## src/rtl/alu_sequencer_if.sv

```systemverilog
// Bundle between the ALU issue controller, the decoder side and the ALU units.
// slave = sequencer view, master = decoder/unit environment view.
interface alu_sequencer_if;
    logic       start;
    logic [3:0] opcode;
    logic [7:0] a_in;
    logic [7:0] b_in;
    logic [7:0] op_a;
    logic [7:0] op_b;
    logic [6:0] unit_en;
    logic [7:0] shf_d;
    logic [1:0] shftd_en;
    logic [7:0] res_bus;
    logic [4:0] flg_bus;
    logic       busy;
    logic       done;
    logic       err;
    logic [7:0] result;
    logic [4:0] flags;

    modport slave (
        input  start, opcode, a_in, b_in,
        input  res_bus, flg_bus,
        output op_a, op_b, unit_en, shf_d, shftd_en,
        output busy, done, err, result, flags
    );

    modport master (
        output start, opcode, a_in, b_in,
        output res_bus, flg_bus,
        input  op_a, op_b, unit_en, shf_d, shftd_en,
        input  busy, done, err, result, flags
    );
endinterface

```

## src/rtl/alu_sequencer.sv

```systemverilog
// Issue controller for the 8-bit ALU units: one op per start pulse,
// one unit enabled at a time, iterative shifts, registered result/flags.
module alu_sequencer #(
    parameter int unsigned SHAMT_W  = 3,
    parameter bit          TRAP_ILL = 1'b1
) (
    input  logic           clk,
    input  logic           rst_n,
    alu_sequencer_if.slave sq
);

    localparam logic [3:0] OP_ADD = 4'd0;
    localparam logic [3:0] OP_SUB = 4'd1;
    localparam logic [3:0] OP_CMP = 4'd2;
    localparam logic [3:0] OP_AND = 4'd3;
    localparam logic [3:0] OP_OR  = 4'd4;
    localparam logic [3:0] OP_XOR = 4'd5;
    localparam logic [3:0] OP_SHL = 4'd6;
    localparam logic [3:0] OP_SHR = 4'd7;

    localparam int FC = 4;
    localparam int FZ = 3;
    localparam int FN = 2;

    typedef enum logic [2:0] {
        S_IDLE,
        S_EXEC,
        S_LOAD,
        S_SHIFT,
        S_DONE
    } state_t;

    state_t             state_q, state_d;
    logic [3:0]         opc_q, opc_d;
    logic [7:0]         op_a_q, op_a_d;
    logic [7:0]         op_b_q, op_b_d;
    logic [SHAMT_W-1:0] cnt_q, cnt_d;
    logic [7:0]         result_q, result_d;
    logic [4:0]         flags_q, flags_d;
    logic               err_q, err_d;

    logic [6:0] unit_sel;
    logic [6:0] unit_en;
    logic [7:0] shf_d;
    logic [7:0] shf_next;
    logic [1:0] shftd_en;
    logic       busy;
    logic       done;
    logic       is_shl;

    always_comb begin
        unit_sel = '0;
        unique case (1'b1)
            (opc_q == OP_ADD): unit_sel = 7'b000_0001;
            (opc_q == OP_SUB): unit_sel = 7'b000_0010;
            (opc_q == OP_CMP): unit_sel = 7'b000_0100;
            (opc_q == OP_AND): unit_sel = 7'b000_1000;
            (opc_q == OP_OR):  unit_sel = 7'b001_0000;
            (opc_q == OP_XOR): unit_sel = 7'b010_0000;
            (opc_q == OP_SHL),
            (opc_q == OP_SHR): unit_sel = 7'b100_0000;
            default:           unit_sel = '0;
        endcase
    end

    assign is_shl = (opc_q == OP_SHL);

    // The shifter's q comes back on res_bus while it is enabled.
    assign shf_next = is_shl ? {sq.res_bus[6:0], 1'b0}
                             : {1'b0, sq.res_bus[7:1]};

    always_comb begin
        state_d  = state_q;
        opc_d    = opc_q;
        op_a_d   = op_a_q;
        op_b_d   = op_b_q;
        cnt_d    = cnt_q;
        result_d = result_q;
        flags_d  = flags_q;
        err_d    = err_q;
        unit_en  = '0;
        shf_d    = '0;
        shftd_en = 2'b00;
        busy     = 1'b0;
        done     = 1'b0;

        case (state_q)
            S_IDLE: begin
                if (sq.start) begin
                    opc_d  = sq.opcode;
                    op_a_d = sq.a_in;
                    op_b_d = sq.b_in;
                    cnt_d  = sq.b_in[SHAMT_W-1:0];
                    err_d  = 1'b0;
                    if (sq.opcode < OP_SHL) begin
                        state_d = S_EXEC;
                    end else if (sq.opcode <= OP_SHR) begin
                        state_d = S_LOAD;
                    end else begin
                        state_d = S_DONE;
                        err_d   = TRAP_ILL;
                    end
                end
            end

            S_EXEC: begin
                busy    = 1'b1;
                unit_en = unit_sel;
                state_d = S_DONE;
                unique case (1'b1)
                    (opc_q == OP_ADD),
                    (opc_q == OP_SUB): begin
                        result_d = sq.res_bus;
                        flags_d  = sq.flg_bus;
                    end
                    (opc_q == OP_CMP): begin
                        flags_d[FZ] = sq.flg_bus[FZ];
                    end
                    (opc_q == OP_AND),
                    (opc_q == OP_OR),
                    (opc_q == OP_XOR): begin
                        result_d    = sq.res_bus;
                        flags_d[FZ] = sq.flg_bus[FZ];
                        flags_d[FN] = sq.flg_bus[FN];
                    end
                    default: ;
                endcase
            end

            S_LOAD: begin
                busy    = 1'b1;
                unit_en = unit_sel;
                shf_d   = op_a_q;
                if (cnt_q == '0) begin
                    state_d     = S_DONE;
                    result_d    = op_a_q;
                    flags_d[FC] = 1'b0;
                    flags_d[FZ] = (op_a_q == 8'h00);
                    flags_d[FN] = op_a_q[7];
                end else begin
                    state_d = S_SHIFT;
                end
            end

            S_SHIFT: begin
                busy        = 1'b1;
                unit_en     = unit_sel;
                shf_d       = shf_next;
                shftd_en    = is_shl ? 2'b10 : 2'b01;
                flags_d[FC] = sq.flg_bus[FC];
                cnt_d       = cnt_q - SHAMT_W'(1);
                // Z/N describe the value the shifter holds after this step.
                if (cnt_q == SHAMT_W'(1)) begin
                    state_d     = S_DONE;
                    result_d    = shf_next;
                    flags_d[FZ] = (shf_next == 8'h00);
                    flags_d[FN] = shf_next[7];
                end
            end

            S_DONE: begin
                done    = 1'b1;
                state_d = S_IDLE;
            end

            default: state_d = S_IDLE;
        endcase
    end

    always_ff @(posedge clk or negedge rst_n) begin
        if (!rst_n) begin
            state_q  <= S_IDLE;
            opc_q    <= '0;
            op_a_q   <= '0;
            op_b_q   <= '0;
            cnt_q    <= '0;
            result_q <= '0;
            flags_q  <= '0;
            err_q    <= 1'b0;
        end else begin
            state_q  <= state_d;
            opc_q    <= opc_d;
            op_a_q   <= op_a_d;
            op_b_q   <= op_b_d;
            cnt_q    <= cnt_d;
            result_q <= result_d;
            flags_q  <= flags_d;
            err_q    <= err_d;
        end
    end

    assign sq.op_a     = op_a_q;
    assign sq.op_b     = op_b_q;
    assign sq.unit_en  = unit_en;
    assign sq.shf_d    = shf_d;
    assign sq.shftd_en = shftd_en;
    assign sq.busy     = busy;
    assign sq.done     = done;
    assign sq.err      = err_q;
    assign sq.result   = result_q;
    assign sq.flags    = flags_q;

`ifndef SYNTHESIS
    a_unit_onehot: assert property (
        @(posedge clk) disable iff (!rst_n) $onehot0(unit_en));
    a_shftd_legal: assert property (
        @(posedge clk) disable iff (!rst_n) shftd_en != 2'b11);
    a_done_idle: assert property (
        @(posedge clk) disable iff (!rst_n) done |-> (!busy && unit_en == '0));
`endif

endmodule
```

## src/flat_wrapper.sv

```systemverilog
// flat-port wrapper written by rule: the top's interface ports become plain ports
module alu_sequencer_flat 
#(
    parameter int unsigned SHAMT_W  = 3,
    parameter bit          TRAP_ILL = 1'b1
)
  (clk, rst_n, sq_start, sq_opcode, sq_a_in, sq_b_in, sq_res_bus, sq_flg_bus, sq_op_a, sq_op_b, sq_unit_en, sq_shf_d, sq_shftd_en, sq_busy, sq_done, sq_err, sq_result, sq_flags);
  alu_sequencer_if sq_i ();
  input  logic clk;
  input  logic rst_n;
  input wire logic [$bits(sq_i.start)-1:0] sq_start;
  input wire logic [$bits(sq_i.opcode)-1:0] sq_opcode;
  input wire logic [$bits(sq_i.a_in)-1:0] sq_a_in;
  input wire logic [$bits(sq_i.b_in)-1:0] sq_b_in;
  input wire logic [$bits(sq_i.res_bus)-1:0] sq_res_bus;
  input wire logic [$bits(sq_i.flg_bus)-1:0] sq_flg_bus;
  output wire logic [$bits(sq_i.op_a)-1:0] sq_op_a;
  output wire logic [$bits(sq_i.op_b)-1:0] sq_op_b;
  output wire logic [$bits(sq_i.unit_en)-1:0] sq_unit_en;
  output wire logic [$bits(sq_i.shf_d)-1:0] sq_shf_d;
  output wire logic [$bits(sq_i.shftd_en)-1:0] sq_shftd_en;
  output wire logic [$bits(sq_i.busy)-1:0] sq_busy;
  output wire logic [$bits(sq_i.done)-1:0] sq_done;
  output wire logic [$bits(sq_i.err)-1:0] sq_err;
  output wire logic [$bits(sq_i.result)-1:0] sq_result;
  output wire logic [$bits(sq_i.flags)-1:0] sq_flags;
  assign sq_i.start = sq_start;
  assign sq_i.opcode = sq_opcode;
  assign sq_i.a_in = sq_a_in;
  assign sq_i.b_in = sq_b_in;
  assign sq_i.res_bus = sq_res_bus;
  assign sq_i.flg_bus = sq_flg_bus;
  assign sq_op_a = sq_i.op_a;
  assign sq_op_b = sq_i.op_b;
  assign sq_unit_en = sq_i.unit_en;
  assign sq_shf_d = sq_i.shf_d;
  assign sq_shftd_en = sq_i.shftd_en;
  assign sq_busy = sq_i.busy;
  assign sq_done = sq_i.done;
  assign sq_err = sq_i.err;
  assign sq_result = sq_i.result;
  assign sq_flags = sq_i.flags;
  alu_sequencer #(.SHAMT_W(SHAMT_W), .TRAP_ILL(TRAP_ILL)) u_core (.clk(clk), .rst_n(rst_n), .sq(sq_i));
endmodule
```

## config.mk

```make
export PLATFORM = ihp-sg13g2
export DESIGN_NAME = alu_sequencer_flat
export DESIGN_NICKNAME = d
export VERILOG_FILES = /design/src/rtl/alu_sequencer_if.sv /design/src/rtl/alu_sequencer.sv /design/src/flat_wrapper.sv
export SDC_FILE = /design/constraint.sdc
export NUM_CORES = 1
export LEC_CHECK = 0
export ABC_AREA = 1
export BUFFER_PORTS_ARGS = -buffer_cell sg13g2_buf_2
export CAP_MARGIN = 20
export CORE_UTILIZATION = 55
export CTS_BUF_LIST = sg13g2_buf_4
export CTS_CLUSTER_DIAMETER = 120
export CTS_CLUSTER_SIZE = 5
export DETAILED_ROUTE_END_ITERATION = 10
export GPL_TIMING_DRIVEN = 0
export MAX_ROUTING_LAYER = Metal4
export PLACE_DENSITY = 0.93
export SLEW_MARGIN = 25
export SYNTH_ARGS = -nofsm -noshare
export SYNTH_HDL_FRONTEND = slang
export SYNTH_SLANG_ARGS = --single-unit
```

## constraint.sdc

```tcl
create_clock -name clk -period 2.4 [get_ports clk]
set_input_delay 0.24 -clock clk [delete_from_list [all_inputs] [get_ports clk]]
set_output_delay 0.24 -clock clk [all_outputs]
set_load 0.01 [all_outputs]
```

==> flow_summary.toml, run 1 <==
[status]
status = "finished clean"

[cells_and_area]
fin_area_um2 = 5010
n_fill_cell = 340
regArea_um2 = 1910
antenna_cells = 0
drive_gt1_share_pct = 33.1
nNetsFinal = 421
syn2layout_area_growth_pct = 26.0
multi_input_area_um2 = 1780

[floorplanning]
rows = 22
dieArea_um2 = 14400
num_tap_cells = 0
die_h_um = 120
initial_core_util_pct = 56.6
boundaryPins = 85
die_w_um = 120
coreArea_um2 = 7030

[sta]
period_minus_slack_ps = 1830
report.final.slew_viol_count = 0
drv_fanout = 0
fin_tns_setup_ps = 0
fmax_mhz = 546
setup_viol = 0
grt_setup_unrepaired = "no"
finalHoldViolations = 0
finalCritPeriodShare_pct = 76.4
slew_headroom_pct = 89.5
worst_pin_slew_ps = 262
fin_skew_ps = 4.52

[synthesis]
syn_inst = 271
synth_top_area_share_pct = 48.0
yosysMostFrequentCell = "nand2_1"
ys_seq_area_share_pct = 48.0
synthTopCellsByArea = "dfrbpq_1 48%, nand2_1 11%, o21ai_1 6.2%, mux2_1 5.5%, nand3_1 4.3%"
synth_nets = 307
ys_seq_elements = 39
synth_commonest_cells = "61 x nand2_1, 39 x dfrbpq_1, 27 x inv_1, 27 x o21ai_1"
postSynthAreaPerCell_um2 = 14.7
synth_warnings = 1
netlist_area_um2 = 3980
synthFlopType = "dfrbpq_1"
ys_types = 22
synth_top_area_cell = "dfrbpq_1"

[drt]
drt_first_iter_violations = 199
wl_metal4_um = 603
ant_nets = 0
route.metal3.wl_um = 3760
vias = 2196
drc_errors = 0
viasPerCell = 5.72
wl_metal2_um = 4870
wl_um = 9230
dr.pass1.iters = 4
wl_per_cell_um = 24.0

[placed_design]
post_dp_cell_area_um2 = 4880
hpwl_um = 7690
io_buffers = 84
gp_congestion = 0.658

[grt]
grt_max_degree = 9
overflow = 0
grt_usage_pct = 12.5
antenna_found_initial = 0
grt_pass1_wl_um = 14200
grt_pass1_vias = 2207

[clock_network]
worstSkewPairLatency_ps = 230
cts_tree = "done"
clock_path_buffers = 2
numCtsBuffers = 9
ctsHoldBuffers = 0
path_clk_slew_ps = 40
cts_setup_buffers = 0
htreeDepth = 3
cts.repair.resized = 0
clk_root_buffer_cell = "buf_4"
clock-sinks = 39

[worst_hold_path]
min_to = "u_core.sq.op_a[1]$_DFFE_PN0P_"
min_path_type = "in2reg"
min_from = "sq_a_in[1]"
hold_depth = 3

[worst_setup_path]
crit_required_ps = 2510
worst_setup_path_end_kind = "register"
r2r-end = "u_core.sq.result[3]$_DFFE_PN0P_"
cp_max_fo = 8
startpoint = "u_core.state_q[2]$_DFFE_PN0P_"
startpoint_type = "register"
worstPathArrival_ps = 1940
reg2reg_depth = 15
critical_path_class = "reg2reg"
worstReg2RegStart = "u_core.state_q[2]$_DFFE_PN0P_"
worst-r2r-setup-slack_ps = 570

[power]
total_leakage_power_uw = 0.158
ir_drop_v = 0.00685
p_per_area_nw_per_um2 = 556

[run]
drv_cap = 0
-- cell usage in the layout, fill, tap and decap left out, drive strengths merged --
cell and instances:
a21oi 16, a221oi 1, and2 3, buf 119, dfrbpq 39, inv 32, mux2 12, nand2 74
nand2b 2, nand3 19, nor2 28, nor2b 4, nor3 8, o21ai 27
-- metal layers --
metal,up-vias,global-route usage [%],share of wire (%)
Metal1,1133,-,-
Metal2,948,24.5,53
Metal3,115,12.5,41
Metal4,0,0.532,6.5
Metal5,-,-,0
-- state kept, by name (all words and copies together) (netlist names) --
signal and flops:
u_core.sq.flags 5, u_core.cnt_q 3, u_core.sq.op_a 8, u_core.sq.result 8, u_core.opc_q 4, u_core.sq.op_b 8
u_core.state_q 3
-- worst max-delay path, cell delays in order (launching register included) --
cell	delay [ps]
dfrbpq_1	260
inv_8	40
buf_1	180
nand2_2	160
nor2_2	120
inv_2	80
nor2_2	70
nor2_1	50
nand2b_2	50
nor2b_2	40
buf_8	80
buf_1	190
inv_8	40
buf_1	220
nand2_2	90
nand2_1	50
-- power breakdown --
group | switching, uW | internal (uW)
clock | 142 | 138
sequential | 149 | 1310
combinational | 580 | 463
total | 871 | 1910
-- per-stage QoR --
stage / hold slack (ps) / total power, uW / utilization [%] / instances / setup slack, ps
3_3_place_gp: 278 / 2410 / 67.5 / 355 / 1180
3_5_place_dp: 287 / 2510 / 69.4 / 374 / 583
2_1_floorplan: 296 / 2060 / - / 271 / 1380
5_1_grt: 171 / 2960 / 71.4 / 384 / 388
4_1_cts: 170 / 2790 / 71.4 / 384 / 554
6_report: 179 / 2790 / 71.4 / 384 / 567
-- cell type report --
cell class,count,share of cell area (%)
buffer,7,1.81
sequential,39,38.1
inverter,31,3.94
clock inverter,1,0.109
multi-input combinational,194,35.5
clock buffer,9,2.61
timing repair buffer,103,18.0
-- logic make-up after synthesis --
kind of cell | count (synthesis) | share of synthesized area (%)
AND/OR/NAND/NOR | 138 | 29.1
flip-flops | 39 | 48.0
buffers and inverters | 38 | 7.25
AO/OA/AOI/OAI | 44 | 10.2
multiplexers | 12 | 5.47
-- worst max-delay path by stage --
stage                                      end  cells after the start
6_report       u_core.sq.result[3]$_DFFE_PN0P_                     15
5_1_grt        u_core.sq.result[3]$_DFFE_PN0P_                     15
4_1_cts        u_core.sq.result[3]$_DFFE_PN0P_                     15
3_5_place_dp   u_core.sq.result[6]$_DFFE_PN0P_                     15
3_3_place_gp                       sq_shf_d[6]                      7
2_1_floorplan  u_core.sq.result[1]$_DFFE_PN0P_                     12
Power figures use the tool's default switching activity.
==> run 2, diff against run 1 <==
--- a/config.mk
+++ b/config.mk
@@ -8,14 +8,14 @@
 export ABC_AREA = 1
 export BUFFER_PORTS_ARGS = -buffer_cell sg13g2_buf_2
 export CAP_MARGIN = 20
-export CORE_UTILIZATION = 55
+export CORE_UTILIZATION = 52
 export CTS_BUF_LIST = sg13g2_buf_4
 export CTS_CLUSTER_DIAMETER = 120
 export CTS_CLUSTER_SIZE = 5
 export DETAILED_ROUTE_END_ITERATION = 10
 export GPL_TIMING_DRIVEN = 0
 export MAX_ROUTING_LAYER = Metal4
-export PLACE_DENSITY = 0.93
+export PLACE_DENSITY = 0.89
 export SLEW_MARGIN = 25
 export SYNTH_ARGS = -nofsm -noshare
 export SYNTH_HDL_FRONTEND = slang
==> constraint.sdc (replaced) <==
create_clock -name clk -period 1.7 [get_ports clk]
set_input_delay 0.17 -clock clk [delete_from_list [all_inputs] [get_ports clk]]
set_output_delay 0.17 -clock clk [all_outputs]
set_load 0.01 [all_outputs]
==> run 2 against run 1 <==
  * Critical path depth is 6 lower
  * Worst hold slack worse by 77 ps
  * Largest power group unchanged
  * Clock skew increased by 1.3 ps
  * Count of clock-buffer cells in the layout unchanged
  * Die area increased by 4.1%
  * Combinational power up 41%
  * Critical endpoint is now sq_shf_d[6]
==> flow_summary.toml, run 2 (synthesized netlist as in run 1, its figures left out) <==
[worst_hold_path]
min_path_type = "in2reg"

[power]
p_per_area_nw_per_um2 = 781
fin_total_pwr_uw = 3930
ir_drop_v = 0.0113
total_leakage_power_uw = 0.169

[grt]
grt_pass1_wl_um = 14000
grt_usage_pct = 11.7
metal3_usage_pct = 13.0
grtUsagemetal4_pct = 0.0926
overflow = 0
top_usage_layer = "Metal2"
grt_max_degree = 9
antenna_found_initial = 0
metal2_usage_pct = 21.6
grt_pass1_vias = 2176

[floorplanning]
die_h_um = 122
die_w_um = 122
boundaryPins = 85
initial_core_util_pct = 55.0
rows = 22
num_tap_cells = 0
dieArea_um2 = 15000
coreArea_um2 = 7220

[cells_and_area]
layout_common_cells = "94 x buf_2, 61 x nand2_1, 38 x dfrbpq_1"
syn2layout_area_growth_pct = 26.6
drive_gt1_share_pct = 34.8
fin_area_um2 = 5030
layout_commonest_cell = "buf_2"
antenna_cells = 0
nNetsFinal = 422

[worst_setup_path]
cp_slowest_cell = "dfrbpq_1"
cp_max_fo = 8
reg2reg_depth = 15
startpoint = "u_core.opc_q[1]$_DFFE_PN0P_"
worstSetupEndpoint = "sq_shf_d[6]"
cpMostUsedCell = "buf_2"
critical_path_class = "reg2out"
r2r-end = "u_core.sq.result[5]$_DFFE_PN0P_"
worst-r2r-setup-slack_ps = 150
worstReg2RegStart = "u_core.state_q[2]$_DFFE_PN0P_"
worst_setup_path_end_kind = "output pin"
worstPathArrival_ps = 1420
startpoint_type = "register"
cp_cell_sequence = "inv_2 -> nor2_2 -> buf_2 -> nand2_2 -> buf_1 -> nand2b_1 -> nand3_1 -> nand2_1 -> buf_2"
crit_required_ps = 1530
cpPeakStageDelay_ps = 260

[placed_design]
post_dp_cell_area_um2 = 4880
hpwl_um = 7630
io_buffers = 84
gp_congestion = 0.660

[sta]
finalCritPeriodShare_pct = 93.8
period_minus_slack_ps = 1590
hold_ws_ps = 102
fmax_mhz = 627
slew_headroom_pct = 90.6
fin_skew_ps = 5.84
drv_fanout = 0
setup_viol = 0
fin_tns_setup_ps = 0
report.final.slew_viol_count = 0
finalHoldViolations = 0
worst_pin_slew_ps = 235

[clock_network]
cts_tree = "done"
worstSkewPairLatency_ps = 230
numCtsBuffers = 9
clock_path_buffers = 2
htreeDepth = 3
path_clk_slew_ps = 40
clk_root_buffer_cell = "buf_4"
clock-sinks = 39

[drt]
viasPerCell = 5.44
wl_um = 9190
drt_first_iter_violations = 118
ant_nets = 0
wl_per_cell_um = 23.9
dr.pass1.iters = 4
drc_errors = 0
vias = 2095

[status]
status = "finished clean"

[run]
drv_cap = 0
run 2: cell types whose count changed in the layout (fill, tap and decap cells not counted):
cell,delta
dfrbpq_1,-1
buf_1,-5
dfrbpq_2,+1
buf_2,+6
run 2: through the flow:
stage               utilization (%)  instances  worst slack [ps]
CTS                            69.5        384              31.7
finish                         69.7        385               105
detailed placement             67.5        374              -153
global route                   69.7        385             -13.5
global placement               65.6        355               510
floorplan                         -        271               683
run 2: area by class of cell:
class	count	area (um^2)
Clock buffer	9	131
Inverter	31	198
Timing Repair Buffer	104	918
Clock inverter	1	5.44
Fill cell	360	2190
Buffer	7	90.7
Multi-Input combinational cell	194	1780
Sequential cell	39	1910
run 2: worst min path at each step:
stage	start	to	slack, ps	cells after the start
global placement	u_core.sq.result[7]$_DFFE_PN0P_	u_core.sq.result[7]$_DFFE_PN0P_	280	2
global route	sq_a_in[7]	u_core.sq.op_a[7]$_DFFE_PN0P_	90	3
finish	sq_opcode[0]	u_core.opc_q[0]$_DFFE_PN0P_	100	3
CTS	sq_opcode[0]	u_core.opc_q[0]$_DFFE_PN0P_	100	3
floorplan	rst_n	u_core.cnt_q[0]$_DFFE_PN0P_	270	0
detailed placement	u_core.sq.result[7]$_DFFE_PN0P_	u_core.sq.result[7]$_DFFE_PN0P_	280	2
run 2: where the power goes:
part / internal (uW) / switching, uW / total [uW]
registers: 1860 / 214 / 2070
logic: 664 / 802 / 1470
clock network: 195 / 201 / 397
run 2: worst max-delay path: cells and delay by family, from the launching register on:
| family | cells | cell delay (ps) |
|---|---|---|
| DFF | 1 | 260 |
| buffers and inverters | 4 | 500 |
| and+or+nand+nor | 5 | 440 |
run 2: timing repair:
action                                  4_1_cts  5_1_grt
gates cloned                                  0        0
pin swaps                                     0        2
endpoints found under the hold margin         0        0
hold buffers                                  0        0
setup buffers                                 0        1
resized for setup                             3        4
endpoints found under the setup margin       12       14
run 2: layer usage:
metal / share of wire [%] / wire length, um
Metal2: 54 / 4940
Metal3: 42 / 3870
Metal4: 4.1 / 377
Metal5: 0 / 0
